===== config.mk =====
export PLATFORM = ihp-sg13g2
export DESIGN_NAME = arm_fetch_stage
export DESIGN_NICKNAME = d
export VERILOG_FILES = /design/src/rtl/arm_fetch_stage.sv
export SDC_FILE = /design/constraint.sdc
export NUM_CORES = 1
export LEC_CHECK = 0
export BUFFER_PORTS_ARGS = -buffer_cell sg13g2_buf_2
export CORE_ASPECT_RATIO = 1.75
export CORE_UTILIZATION = 58
export CTS_CLUSTER_DIAMETER = 120
export DETAILED_ROUTE_END_ITERATION = 8
export PLACE_DENSITY = 0.88
export SETUP_SLACK_MARGIN = 0.1
export SLEW_MARGIN = 20
export SYNTH_ARGS = -nofsm -noshare
export SYNTH_HDL_FRONTEND = slang
export SYNTH_SLANG_ARGS = --single-unit

===== constraint.sdc =====
create_clock -name clk -period 2.4 [get_ports clk]
set_input_delay 0.6 -clock clk [delete_from_list [all_inputs] [get_ports clk]]
set_output_delay 0.6 -clock clk [all_outputs]
set_load 0.005 [all_outputs]

===== src/rtl/arm_fetch_stage.sv =====
// arm_fetch_stage: instruction-fetch stage of the 32-bit ARM pipeline.
// Owns the program counter, addresses the combinational instruction memory
// and captures the returned word into the IF/ID pipeline register.
// Edge priority: reset (rst==0) > branch redirect > freeze > normal advance.
//
// Flow control: there is no valid/ready handshake on this block. imem_data is
// expected to be valid in the same cycle that imem_addr is presented.
// if_valid qualifies if_inst/if_pc; a 0 marks a bubble, which decode must
// ignore. freeze is the only back-pressure: while it is high, the PC, IF/ID
// and fetch_count all hold.
module arm_fetch_stage #(
  parameter int unsigned ADDR_W   = 32,
  parameter logic [ADDR_W-1:0] RESET_PC = '0,
  parameter int unsigned PC_STEP  = 4
) (
  input  logic              clk,
  input  logic              rst,
  input  logic              freeze,
  input  logic              branch_taken,
  input  logic [ADDR_W-1:0] branch_addr,
  output logic [ADDR_W-1:0] imem_addr,
  input  logic [ADDR_W-1:0] imem_data,
  output logic [ADDR_W-1:0] if_pc,
  output logic [ADDR_W-1:0] if_inst,
  output logic              if_valid,
  output logic [31:0]       fetch_count
);

  localparam logic [ADDR_W-1:0] STEP = ADDR_W'(PC_STEP);

  logic [ADDR_W-1:0] pc_q,      pc_d;
  logic [ADDR_W-1:0] if_pc_q,   if_pc_d;
  logic [ADDR_W-1:0] if_inst_q, if_inst_d;
  logic              if_valid_q, if_valid_d;
  logic [31:0]       count_q,   count_d;
  logic [ADDR_W-1:0] pc_plus_step;
  logic [ADDR_W-1:0] branch_target;

  // The next sequential PC wraps modulo 2^ADDR_W; the branch target's low
  // two bits are dropped so every fetch stays word aligned.
  assign pc_plus_step  = pc_q + STEP;
  assign branch_target = {branch_addr[ADDR_W-1:2], 2'b00};

  // Next-state selection for the PC, IF/ID register and fetch counter.
  always_comb begin
    pc_d       = pc_q;
    if_pc_d    = if_pc_q;
    if_inst_d  = if_inst_q;
    if_valid_d = if_valid_q;
    count_d    = count_q;
    if (branch_taken) begin
      // Redirect; the word fetched this cycle is wrong-path and is dropped.
      pc_d       = branch_target;
      if_pc_d    = '0;
      if_inst_d  = '0;
      if_valid_d = 1'b0;
    end else if (!freeze) begin
      pc_d       = pc_plus_step;
      if_pc_d    = pc_plus_step;
      if_inst_d  = imem_data;
      if_valid_d = 1'b1;
      count_d    = count_q + 32'd1;
    end
  end

  // State registers with synchronous active-low reset.
  always_ff @(posedge clk) begin
    if (!rst) begin
      pc_q       <= RESET_PC;
      if_pc_q    <= '0;
      if_inst_q  <= '0;
      if_valid_q <= 1'b0;
      count_q    <= '0;
    end else begin
      pc_q       <= pc_d;
      if_pc_q    <= if_pc_d;
      if_inst_q  <= if_inst_d;
      if_valid_q <= if_valid_d;
      count_q    <= count_d;
    end
  end

  assign imem_addr   = pc_q;
  assign if_pc       = if_pc_q;
  assign if_inst     = if_inst_q;
  assign if_valid    = if_valid_q;
  assign fetch_count = count_q;

endmodule


### Word level (Yosys, flattened, before mapping)

Cells that the tools add are included.

* register bits after elaboration: 129
* bits in latches: 0
* RAM bits: 0
* ROM bits: 0
* input port bits: 68
* output and inout port bits: 129
* word-level logic and storage cells: 16
* memories: 0

* add/sub/neg operators: 2
* multipliers: 0
* divide/modulo/power cells: 0
* magnitude comparators: 0
* eq/ne operators: 1
* shifts and indexed selects: 0
* mux-type cells: 2
* bitwise gates (word level): 3
* reductions and logical operators: 2

Operators by type and width (count)
* 2-to-1 mux 32 bit: 2
* adder 32 x 1 -> 32 bit, second input constant: 1
* adder 32 x 3 -> 32 bit, second input constant: 1
* inverter 1 bit: 3
* != test 2 x 1 -> 1 bit, second input constant: 1
* AND reduction 2 bit: 1
* OR reduction 2 bit: 1

### Longest topological paths before layout

Gate-level depths: netlist of the first run.

* word-level depth: 3
* gate-level depth with buffers: 9
* mapped depth without buffers: 5

### Least setup slack after synthesis of the first run

OpenSTA, ideal clock, no wires.

* kind: input-to-reg
* from: in freeze
* to: reg count_q[29] (netlist: fetch_count[29])
* setup time: 0.125 ns
* data arrival time: 1.649 ns
* data required time: 2.275 ns
* path slack: 0.626 ns
* stages: 8
* buffers on the path: 3
* cells stage by stage: buf_8 nand2b_2 nor4_2 nand4_1 buf_4 buf_16 or3_1 a21oi_2

* cells in the longest elaborated chain, start to end: 2

Ends and longest elaborated chain
* start: declaration: line 18 `input logic freeze,`
* inverter 1 bit (no source line)
* AND reduction 2 bit (no source line)
* end signal: assignment: line 79 `count_q <= count_d;`
* end: declaration: line 35 `logic [31:0] count_q, count_d;`

No other way between the ends.
A chain may end at the register's enable or synchronous reset.

### Worst setup path in the final report of the first run

* from: reg pc_q[8] (netlist: imem_addr[8])
* to: reg if_pc_q[31] (netlist: if_pc[31])

* cells in the longest elaborated chain, start to end: 1

Ends and longest elaborated chain
* start: declaration: line 31 `logic [ADDR_W-1:0] pc_q, pc_d;`
* start signal: assignment: line 75 `pc_q <= pc_d;`
* adder 32 x 3 -> 32 bit: line 41 `assign pc_plus_step = pc_q + STEP;`
* end signal: assignment: line 76 `if_pc_q <= if_pc_d;`
* end: declaration: line 32 `logic [ADDR_W-1:0] if_pc_q, if_pc_d;`

No other way between the ends.

==> summary.md, run 1 <==
| Metric | Value |
|---|---|
| Clock-pin slew on the worst setup and hold paths | 0.03 ns |
| Worst Max-Slew Pin Slew | 0.509 ns |
| Core ar. | 19800 um^2 |
| Cells on worst reg2reg path | 5 |
| Vias per inst | around 5.9 |
| Net count, final | 1149 |
| All-Layer GR Usage | 12.9% |
| Crit-path max FO | 8 |
| Post-cts sizing count | 0 |
| Max cap viols | 0 |
| DRT Pass-1 Iters | 5 |
| Initial Utilization | 59.3% |
| Final hold viol count | 0 |
| Top post-synthesis cells by area | dfrbpq_1 (52%), a21oi_1 (7.7%), nand2_1 (5.5%) |
| Max-fanout violation count | 1 |
| DR vias | 6372 |
| Largest net degree at the start of global routing | 17 |
| Grt total ovfl | 0 |
| Boundary Pins | 197 |
| Seq/Total Area, Yosys | 52.1% |
| Yosys reg bits | 125 |
| Hold_buf cts | 0 |
| Int Pwr | 0.00500 W |
| Detailed Route Iter0 Violations | 450 |
| Final WL | 30200 um |
| Synth unique cells | 33 |
| Rows | 49 |
| Drt wl/cell | 27.9 um |
| Die area | 31900 um^2 |
| Min Clock Period, post-route | 1.81 ns |
| Maximum clock rate | 552 MHz |
| Clock power frac | between 40 and 50% |
| Power Dens Cells | 381 nW/um^2 |
| Die height | 223 um |
| Yosys Warn Count | 1 |
| Required time of the critical path | 2.64 ns |
| Well Taps | 0 |
| Combinational Power Share | around 5% |
| Worst skew pair latency | 0.37 ns |
| Crit start category | flop |
| Arrival @ worst endpoint | 2.05 ns |
| Post-Synthesis Cells | 712 |
| GP Congestion | 0.526 |
| Placement Setup Slack | 0.429 ns |
| CP endpoint kind | flop |
| Final setup vio count | 0 |
| Final setup margin | 0.588 ns |
| Finished Cell Area | 15900 um^2 |
| Mean area per synthesized cell | 16.5 um^2 |
| Initial antenna violation count | 0 |
| Root Buffer Master | buf_8 |
| Synthesis-to-finish area growth | 35.0% |
| Tcrit/Tclk final | 75.5% |
| RSZ-0062 raised after global routing | no |
| Outcome | complete, but fails checks |
| DRC Markers | 0 |
| HP Class | reg2reg |
| Max-slew violations | 0 |
| Vias in the first global route | 6292 |
| LEAKAGE | 372 nW |
| Antenna cells | 0 |
| Placed Area | about 14000 um^2 |
| CTS tree | done |
| Seq pwr share | 48.8% |
| Slew headroom | 79.7% |
| Failing checks | fanout limit |
| Worst Skew | 0.00812 ns |
| Post-synth top area share | 52.1% |
| Routed Antenna Nets | 0 |
| CTS Buffer Depth | 3 |
| Switch Pwr | 0.00105 W |
| DP HPWL | 20800 um |
| Worst VDD drop | 8790 uV |
| Die Width | 143 um |
| WHS Path Cells | 2 |
| Port Buffers | 190 |
| H-tree depth | 5 |
| Fraction of layout cells with a size suffix above 1 | 23.3% |
| Post-CTS Setup Inserts | 0 |
| Critical path class | reg2reg |
| First-pass GRT wire length | 46000 um |
| Setup TNS | 0 ns |
| Number of buffers created by CTS | between 40 and 50 |
| Synth area leader | dfrbpq_1 |
| Netlist Area Pre-Place | 11800 um^2 |
| Switching share of power | 17.4% |
| Sink Count | approximately 130 |
[cells in the final DEF (no fill, tap or decap), types with 36 or more instances in the layout]
cell / n
nand2_1: 89
buf_1: 62
xnor2_1: 40
a21oi_1: 100
tiehi: 125
buf_2: 192
nor2_1: 51
xor2_1: 36
dfrbpq_1: 125
o21ai_1: 58
[per-layer routing]
layer	vias to the layer above	wire, um	track usage [%]	part of all wire (%)
Metal3	231	12500	18.1	41
Metal2	3001	16100	34.1	53
Metal5	-	2	0	0.0066
Metal4	2	1540	0.652	5.1
Metal1	3138	-	-	-
[Yosys cell counts (all sizes together)]
library cell  instances
a21oi               101
a221oi                1
and2                 17
and3                  5
and4                  5
buf                  66
dfrbpq              125
inv                  11
nand2                89
nand2b                3
nand3                28
nand3b                2
nand4                26
nor2                 51
nor2b                 1
nor3                 22
nor4                 10
o21ai                58
or2                   2
or3                   7
or4                   4
tiehi                 1
tielo                 1
xnor2                40
xor2                 36
[power by group through the flow]
stage	registers [W]	logic [W]	clock network [W]
3_3_place_gp	0.00297	0.000274	0
3_5_place_dp	0.00297	0.000279	0
4_1_cts	0.00295	0.000291	0.00280
2_1_floorplan	0.00295	0.000156	0
6_report	0.00295	0.000300	0.00280
5_1_grt	0.00296	0.000331	0.00291
[path summary, 6_finish.rpt]
| path | start | end | slack (ns) |
|---|---|---|---|
| worst max-delay path | imem_addr[8] | if_pc[31] | 0.59 |
| worst min-delay path | if_inst[10] | if_inst[10] | 0.30 |
| worst max register to register | imem_addr[8] | if_pc[31] | 0.59 |
| worst min register to register | if_inst[10] | if_inst[10] | 0.30 |
[flip-flops by register name (all words and copies together), names as in the netlist]
signal / flops
if_pc: 30
if_inst: 32
fetch_count: 32
imem_addr: 30
if_valid: 1
[layout make-up]
cell class / count / area, um^2
multi-input combinational: 508 / 5000
clock buffer: 49 / 1500
fill: 743 / 3950
sequential: 125 / 6120
inverter: 11 / 59.9
timing repair buffer: 257 / 2240
tie: 129 / 936
clock inverter: 3 / 16.3
[stage by stage]
step / std cells / util, % / power, W / hold slack [ns]
3_3_place_gp: 1030 / 72.4 / 0.00324 / 0.281
3_5_place_dp: 1030 / 72.4 / 0.00325 / 0.284
2_1_floorplan: 839 / - / 0.00311 / 0.278
5_1_grt: 1082 / 80.1 / 0.00619 / 0.318
6_report: 1082 / 80.1 / 0.00605 / 0.300
4_1_cts: 1082 / 80.1 / 0.00604 / 0.301
[critical path: stages, from the launching register on]
cell and delay (ns):
dfrbpq_1 0.31, nand3_1 0.37, nor4_1 0.52, nand4_1 0.25
xor2_1 0.14, a21oi_1 0.10
[logic make-up after synthesis]
kind of cell	share of synthesized area, %
AO/OA/AOI/OAI	12.4
XOR/XNOR	9.38
buffers and inverters	5.25
flip-flops	52.1
other	0.123
AND/OR/NAND/NOR	20.7
Power figures use the tool's default switching activity.
==> run 2, diff against run 1 <==
--- a/config.mk
+++ b/config.mk
@@ -7,10 +7,10 @@
 export LEC_CHECK = 0
 export BUFFER_PORTS_ARGS = -buffer_cell sg13g2_buf_2
 export CORE_ASPECT_RATIO = 1.75
-export CORE_UTILIZATION = 58
+export CORE_UTILIZATION = 54
 export CTS_CLUSTER_DIAMETER = 120
 export DETAILED_ROUTE_END_ITERATION = 8
-export PLACE_DENSITY = 0.88
+export PLACE_DENSITY = 0.83
 export SETUP_SLACK_MARGIN = 0.1
 export SLEW_MARGIN = 20
 export SYNTH_ARGS = -nofsm -noshare
==> constraint.sdc (replaced) <==
create_clock -name clk -period 1.7 [get_ports clk]
set_input_delay 0.425 -clock clk [delete_from_list [all_inputs] [get_ports clk]]
set_output_delay 0.425 -clock clk [all_outputs]
set_load 0.005 [all_outputs]
==> summary.md, run 2 (same netlist as run 1, synthesis figures left out) <==
| Metric | Value |
|---|---|
| Outcome | complete, but fails checks (unchanged) |
| Failing checks | fanout limit (unchanged) |
| Metal4 layer usage reported by global route | 0.180% (was 0.652%) |
| Commonest non-fill, non-tap cell in the layout | buf_2 (unchanged) |
| Die Width | 147 um (was 143 um) |
| Antenna cells | 0 (unchanged) |
| Crit start category | flop (unchanged) |
| Metal2 usage | 31.2% (was 34.1%) |
| Net count, final | 1168 (was 1149) |
| Boundary Pins | 197 (unchanged) |
| Core ar. | 21400 um^2 (was 19800 um^2) |
| DRC Markers | 0 (unchanged) |
| Arrival @ worst endpoint | 1.70 ns (was 2.05 ns) |
| Required time of the critical path | 1.94 ns (was 2.64 ns) |
| HP Class | in2reg (was reg2reg) |
| Port Buffers | 190 (unchanged) |
| Crit-path max FO | 8 (unchanged) |
| Worst skew pair latency | 0.37 ns (about the same) |
| Global Route Metal3 Usage | 16.0% (was 18.1%) |
| Most frequent cells in the layout | buf_2 (194), dfrbpq_1 (125), tiehi (125) (was buf_2 (192), dfrbpq_1 (125), tiehi (125)) |
| Min Clock Period, post-route | 1.46 ns (was 1.81 ns) |
| CTS Buffer Depth | 3 (unchanged) |
| Worst Skew | 0.00728 ns (was 0.00812 ns) |
| Fin cells | 1101 (was 1082) |
| Post-cts sizing count | 0 (unchanged) |
| DP HPWL | 21400 um (was 20800 um) |
| GP Congestion | 0.536 (was 0.526) |
| Vias per inst | 5.65 (was 5.89) |
| Gr busiest metal | Metal2 (unchanged) |
| Worst Max-Slew Pin Slew | 0.337 ns (was 0.509 ns) |
| Critical path class | reg2reg (unchanged) |
| Setup TNS | 0 ns (unchanged) |
| Well Taps | 0 (unchanged) |
| Final WL | 28000 um (was 30200 um) |
| CTS tree | done (unchanged) |
| Hold_buf cts | 0 (unchanged) |
| Maximum clock rate | 686 MHz (was 552 MHz) |
| DR vias | 6224 (was 6372) |
| Vias in the first global route | 6045 (was 6292) |
| Largest net degree at the start of global routing | 17 (unchanged) |
| Clock-pin slew on the worst setup and hold paths | 0.02 ns (was 0.03 ns) |
| Slew headroom | 86.6% (was 79.7%) |
| Fillers | 929 (was 743) |
| Post-CTS Setup Inserts | 0 (unchanged) |
| First-pass GRT wire length | 42700 um (was 46000 um) |
| Initial antenna violation count | 0 (unchanged) |
| Power Dens Cells | 529 nW/um^2 (was 381 nW/um^2) |
| Placed insts | 1049 (was 1030) |
| DRT Pass-1 Iters | 4 (was 5) |
| Synthesis-to-finish area growth | 36.7% (was 35.0%) |
| Rows | 51 (was 49) |
| Routed Antenna Nets | 0 (unchanged) |
| Detailed Route Iter0 Violations | 327 (was 450) |
| Initial Utilization | 55.0% (was 59.3%) |
| Total power | 0.00850 W (was 0.00605 W) |
| Fraction of layout cells with a size suffix above 1 | 23.3% (about the same) |
| Fin Hold WS | 0.245 ns (was 0.300 ns) |
| Grt total ovfl | 0 (unchanged) |
| Max-slew violations | 0 (unchanged) |
| H-tree depth | 5 (unchanged) |
| All-Layer GR Usage | 11.4% (was 12.9%) |
| Max-fanout violation count | 1 (unchanged) |
| Drt wl/cell | 25.4 um (was 27.9 um) |
| Final hold viol count | 0 (unchanged) |
| Die height | 230 um (was 223 um) |
| CP endpoint kind | flop (unchanged) |
| LEAKAGE | 442 nW (was 372 nW) |
| Die area | 33700 um^2 (was 31900 um^2) |
| Max cap viols | 0 (unchanged) |
| Root Buffer Master | buf_8 (unchanged) |
| RSZ-0062 raised after global routing | no (unchanged) |
| Tcrit/Tclk final | 85.8% (was 75.5%) |
| Number of buffers created by CTS | 49 (unchanged) |
| Final setup vio count | 0 (unchanged) |
| Worst VDD drop | 18200 uV (was 8790 uV) |
| Sink Count | 125 (unchanged) |
run 2: cell count changes in the layout (fill, tap and decap cells not counted):
cell / change
buf_1: +14
buf_8: +3
buf_2: +2
run 2: final cells by class:
cell class	instances	area (um^2)	area share [%]
repair buffers	276	2430	15.1
clock inverters	3	16.3	0.102
multi-input cells	508	5000	31.1
inverters	11	59.9	0.373
flip-flops and latches	125	6120	38.1
clock buffers	49	1500	9.36
tie cells	129	936	5.83
run 2: path summary, 6_finish.rpt:
path                                     from           to  slack (ns)  cells after the start
worst max-delay path             imem_addr[7]    if_pc[27]        0.24                      6
worst min-delay path            imem_data[29]  if_inst[29]        0.24                      3
worst max register to register   imem_addr[7]    if_pc[27]        0.24                      6
worst min register to register       if_valid     if_valid        0.29                      2
run 2: worst max-delay path, stage by stage, from the launching register on:
cell and delay [ns]:
dfrbpq_1 0.28, nand3_1 0.23, or4_1 0.33, buf_1 0.16, nor3_1 0.13, xnor2_1 0.12
a21oi_1 0.07
run 2: power by group:
part           internal, W  switching [W]  total (W)
clock network      0.00279        0.00113    0.00392
logic             0.000182       0.000249   0.000432
registers          0.00410      0.0000561    0.00416
run 2: stage by stage:
stage	setup WS (ns)	util [%]	area, um^2
6_report	0.241	75.2	16100
5_1_grt	0.125	75.2	16100
4_1_cts	0.234	75.2	16100
3_5_place_dp	0.0429	68.1	14500
3_3_place_gp	0.0745	68.1	14500
2_1_floorplan	0.101	-	12700
run 2: layer usage:
metal	wire length (um)	vias up
Metal4	1320	2
Metal1	-	3190
Metal3	11700	201
Metal5	21	-
Metal2	15000	2831
==> run 3, diff against run 2 <==
--- a/config.mk
+++ b/config.mk
@@ -8,10 +8,12 @@
 export BUFFER_PORTS_ARGS = -buffer_cell sg13g2_buf_2
 export CORE_ASPECT_RATIO = 1.75
 export CORE_UTILIZATION = 54
+export CTS_BUF_LIST = sg13g2_buf_8
 export CTS_CLUSTER_DIAMETER = 120
 export DETAILED_ROUTE_END_ITERATION = 8
 export PLACE_DENSITY = 0.83
 export SETUP_SLACK_MARGIN = 0.1
+export SKIP_LAST_GASP = 1
 export SLEW_MARGIN = 20
 export SYNTH_ARGS = -nofsm -noshare
 export SYNTH_HDL_FRONTEND = slang
==> summary.md, run 3 (same netlist as run 1, synthesis figures left out) <==
| Metric | Value |
|---|---|
| Outcome | complete, but fails checks (unchanged) |
| Failing checks | fanout limit (unchanged) |
| Worst Skew | 0.00534 ns (was 0.00728 ns) |
| Min Clock Period, post-route | 1.43 ns (was 1.46 ns) |
| Vias in the first global route | 6053 (was 6045) |
| Initial Utilization | 55.0% (unchanged) |
| WHS Endpoint | if_valid (was if_inst[29]) |
| CP max stage cell | or4_1 (unchanged) |
| Initial antenna violation count | 0 (unchanged) |
| Placed Area | 14500 um^2 (unchanged) |
| Crit start category | flop (unchanged) |
| CTS Buffer Depth | 3 (unchanged) |
| Sink Count | 125 (unchanged) |
| Finished Cell Area | 15700 um^2 (was 16100 um^2) |
| HP Start | if_valid (was imem_data[29]) |
| WHS Path Cells | 2 (was 3) |
| DR vias | 6114 (was 6224) |
| Power Dens Cells | 488 nW/um^2 (was 529 nW/um^2) |
| Core Util, Final | 73.5% (was 75.2%) |
| Max cap viols | 0 (unchanged) |
| Worst skew pair latency | 0.30 ns (was 0.37 ns) |
| Die area | 33700 um^2 (unchanged) |
| Die height | 230 um (unchanged) |
| LEAKAGE | 450 nW (was 442 nW) |
| Synthesis-to-finish area growth | 33.7% (was 36.7%) |
| Reg-to-reg startpoint | imem_addr[6] (was imem_addr[7]) |
| Antenna cells | 0 (unchanged) |
| Commonest non-fill, non-tap cell in the layout | buf_2 (unchanged) |
| DP HPWL | 21400 um (unchanged) |
| Crit path cell chain | nand2_1 -> or4_1 -> buf_1 -> nor3_1 -> xnor2_1 -> a21oi_1 (was nand3_1 -> or4_1 -> buf_1 -> nor3_1 -> xnor2_1 -> a21oi_1) |
| All-Layer GR Usage | 11.1% (was 11.4%) |
| Tcrit/Tclk final | 84.2% (was 85.8%) |
| CP endpoint kind | flop (unchanged) |
| Post-cts sizing count | 0 (unchanged) |
| Largest net degree at the start of global routing | 17 (unchanged) |
| Total power | 0.00768 W (was 0.00850 W) |
| Net count, final | 1168 (unchanged) |
| Final WL | 27200 um (was 28000 um) |
| Worst Max-Slew Pin Slew | 0.322 ns (was 0.337 ns) |
| Port Buffers | 190 (unchanged) |
| DRC Markers | 0 (unchanged) |
| Slew headroom | 87.2% (was 86.6%) |
| Crit path launch | imem_addr[6] (was imem_addr[7]) |
| Post-CTS Setup Inserts | 0 (unchanged) |
| Worst VDD drop | 15500 uV (was 18200 uV) |
| Maximum clock rate | 699 MHz (was 686 MHz) |
| Hold_buf cts | 0 (unchanged) |
| Reg2Reg Setup Slack | 0.27 ns (was 0.24 ns) |
| Metal3 WL | 11500 um (was 11700 um) |
| Metal4 WL | 1200 um (was 1320 um) |
| Max-slew violations | 0 (unchanged) |
| Setup TNS | 0 ns (unchanged) |
| H-tree depth | 5 (unchanged) |
| Required time of the critical path | 1.87 ns (was 1.94 ns) |
| Final hold viol count | 0 (unchanged) |
| Number of buffers created by CTS | 49 (unchanged) |
| Max-fanout violation count | 1 (unchanged) |
| Drt wl/cell | 24.7 um (was 25.4 um) |
| Metal2 Wirelength | 14500 um (was 15000 um) |
| Well Taps | 0 (unchanged) |
| Cells on worst reg2reg path | 6 (unchanged) |
| Critical path class | reg2reg (unchanged) |
| Vias per inst | 5.55 (was 5.65) |
| Detailed Route Iter0 Violations | 325 (was 327) |
| Critical path's largest stage delay | 0.35 ns (was 0.33 ns) |
| Fin Hold WS | 0.291 ns (was 0.245 ns) |
| Routed Antenna Nets | 0 (unchanged) |
| Reg2Reg Capture Point | if_pc[27] (unchanged) |
| GP Congestion | 0.536 (unchanged) |
| CTS tree | done (unchanged) |
| Clock-pin slew on the worst setup and hold paths | 0.02 ns (about the same) |
| Fraction of layout cells with a size suffix above 1 | 23.3% (unchanged) |
| Boundary Pins | 197 (unchanged) |
| CP bufs+invs | 1 (unchanged) |
| First-pass GRT wire length | 41900 um (was 42700 um) |
| Final setup vio count | 0 (unchanged) |
| Most frequent cells in the layout | buf_2 (194), dfrbpq_1 (125), tiehi (125) (unchanged) |
| Core ar. | 21400 um^2 (unchanged) |
| DRT Pass-1 Iters | 4 (unchanged) |
| RSZ-0062 raised after global routing | no (unchanged) |
| Die Width | 147 um (unchanged) |
| Root Buffer Master | buf_8 (unchanged) |
| Top Family by Delay on Critical Path | simple AND/OR/NAND/NOR gates (unchanged) |
| Arrival @ worst endpoint | 1.60 ns (was 1.70 ns) |
| Crit-path max FO | 8 (unchanged) |
| HP Class | reg2reg (was in2reg) |
| Grt total ovfl | 0 (unchanged) |
| Rows | 51 (unchanged) |
[run 3: layout make-up]
class | count | area, um^2
multi-input cells | 508 | 5000
fillers | 981 | 5660
clock buffers | 49 | 1160
clock inverters | 3 | 16.3
flip-flops and latches | 125 | 6120
repair buffers | 276 | 2430
tie cells | 129 | 936
inverters | 11 | 59.9
[run 3: worst register-to-register path, stage delays in order (launching register included)]
cell      delay, ns
dfrbpq_1       0.29
nand2_1        0.16
or4_1          0.35
buf_1          0.17
nor3_1         0.14
xnor2_1        0.12
a21oi_1        0.07
[run 3: how the worst max path moves through the flow]
stage | endpoint | slack, ns | cells past startpoint
after floorplan | fetch_count[29] | 0.10 | 8
after global placement | fetch_count[20] | 0.07 | 8
after detailed placement | fetch_count[21] | 0.04 | 8
after CTS | imem_addr[26] | 0.24 | 7
after global routing | imem_addr[20] | 0.14 | 6
final | if_pc[27] | 0.27 | 6
[run 3: layer usage]
| metal | GRT usage [%] | share of wire (%) |
|---|---|---|
| Metal4 | 0.263 | 4.4 |
| Metal5 | 0 | 0 |
| Metal3 | 16.0 | 42 |
| Metal2 | 29.9 | 53 |
[run 3: report_power, final]
part | switching, W | internal, W
sequential | 0.0000554 | 0.00410
combinational | 0.000246 | 0.000182
clock | 0.000987 | 0.00211
total | 0.00129 | 0.00639
[run 3: per-stage QoR]
step / std cells / setup WS [ns]
finish: 1101 / 0.269
global route: 1101 / 0.141
CTS: 1101 / 0.244
detailed placement: 1049 / 0.0429
global placement: 1049 / 0.0745
floorplan: 839 / 0.101
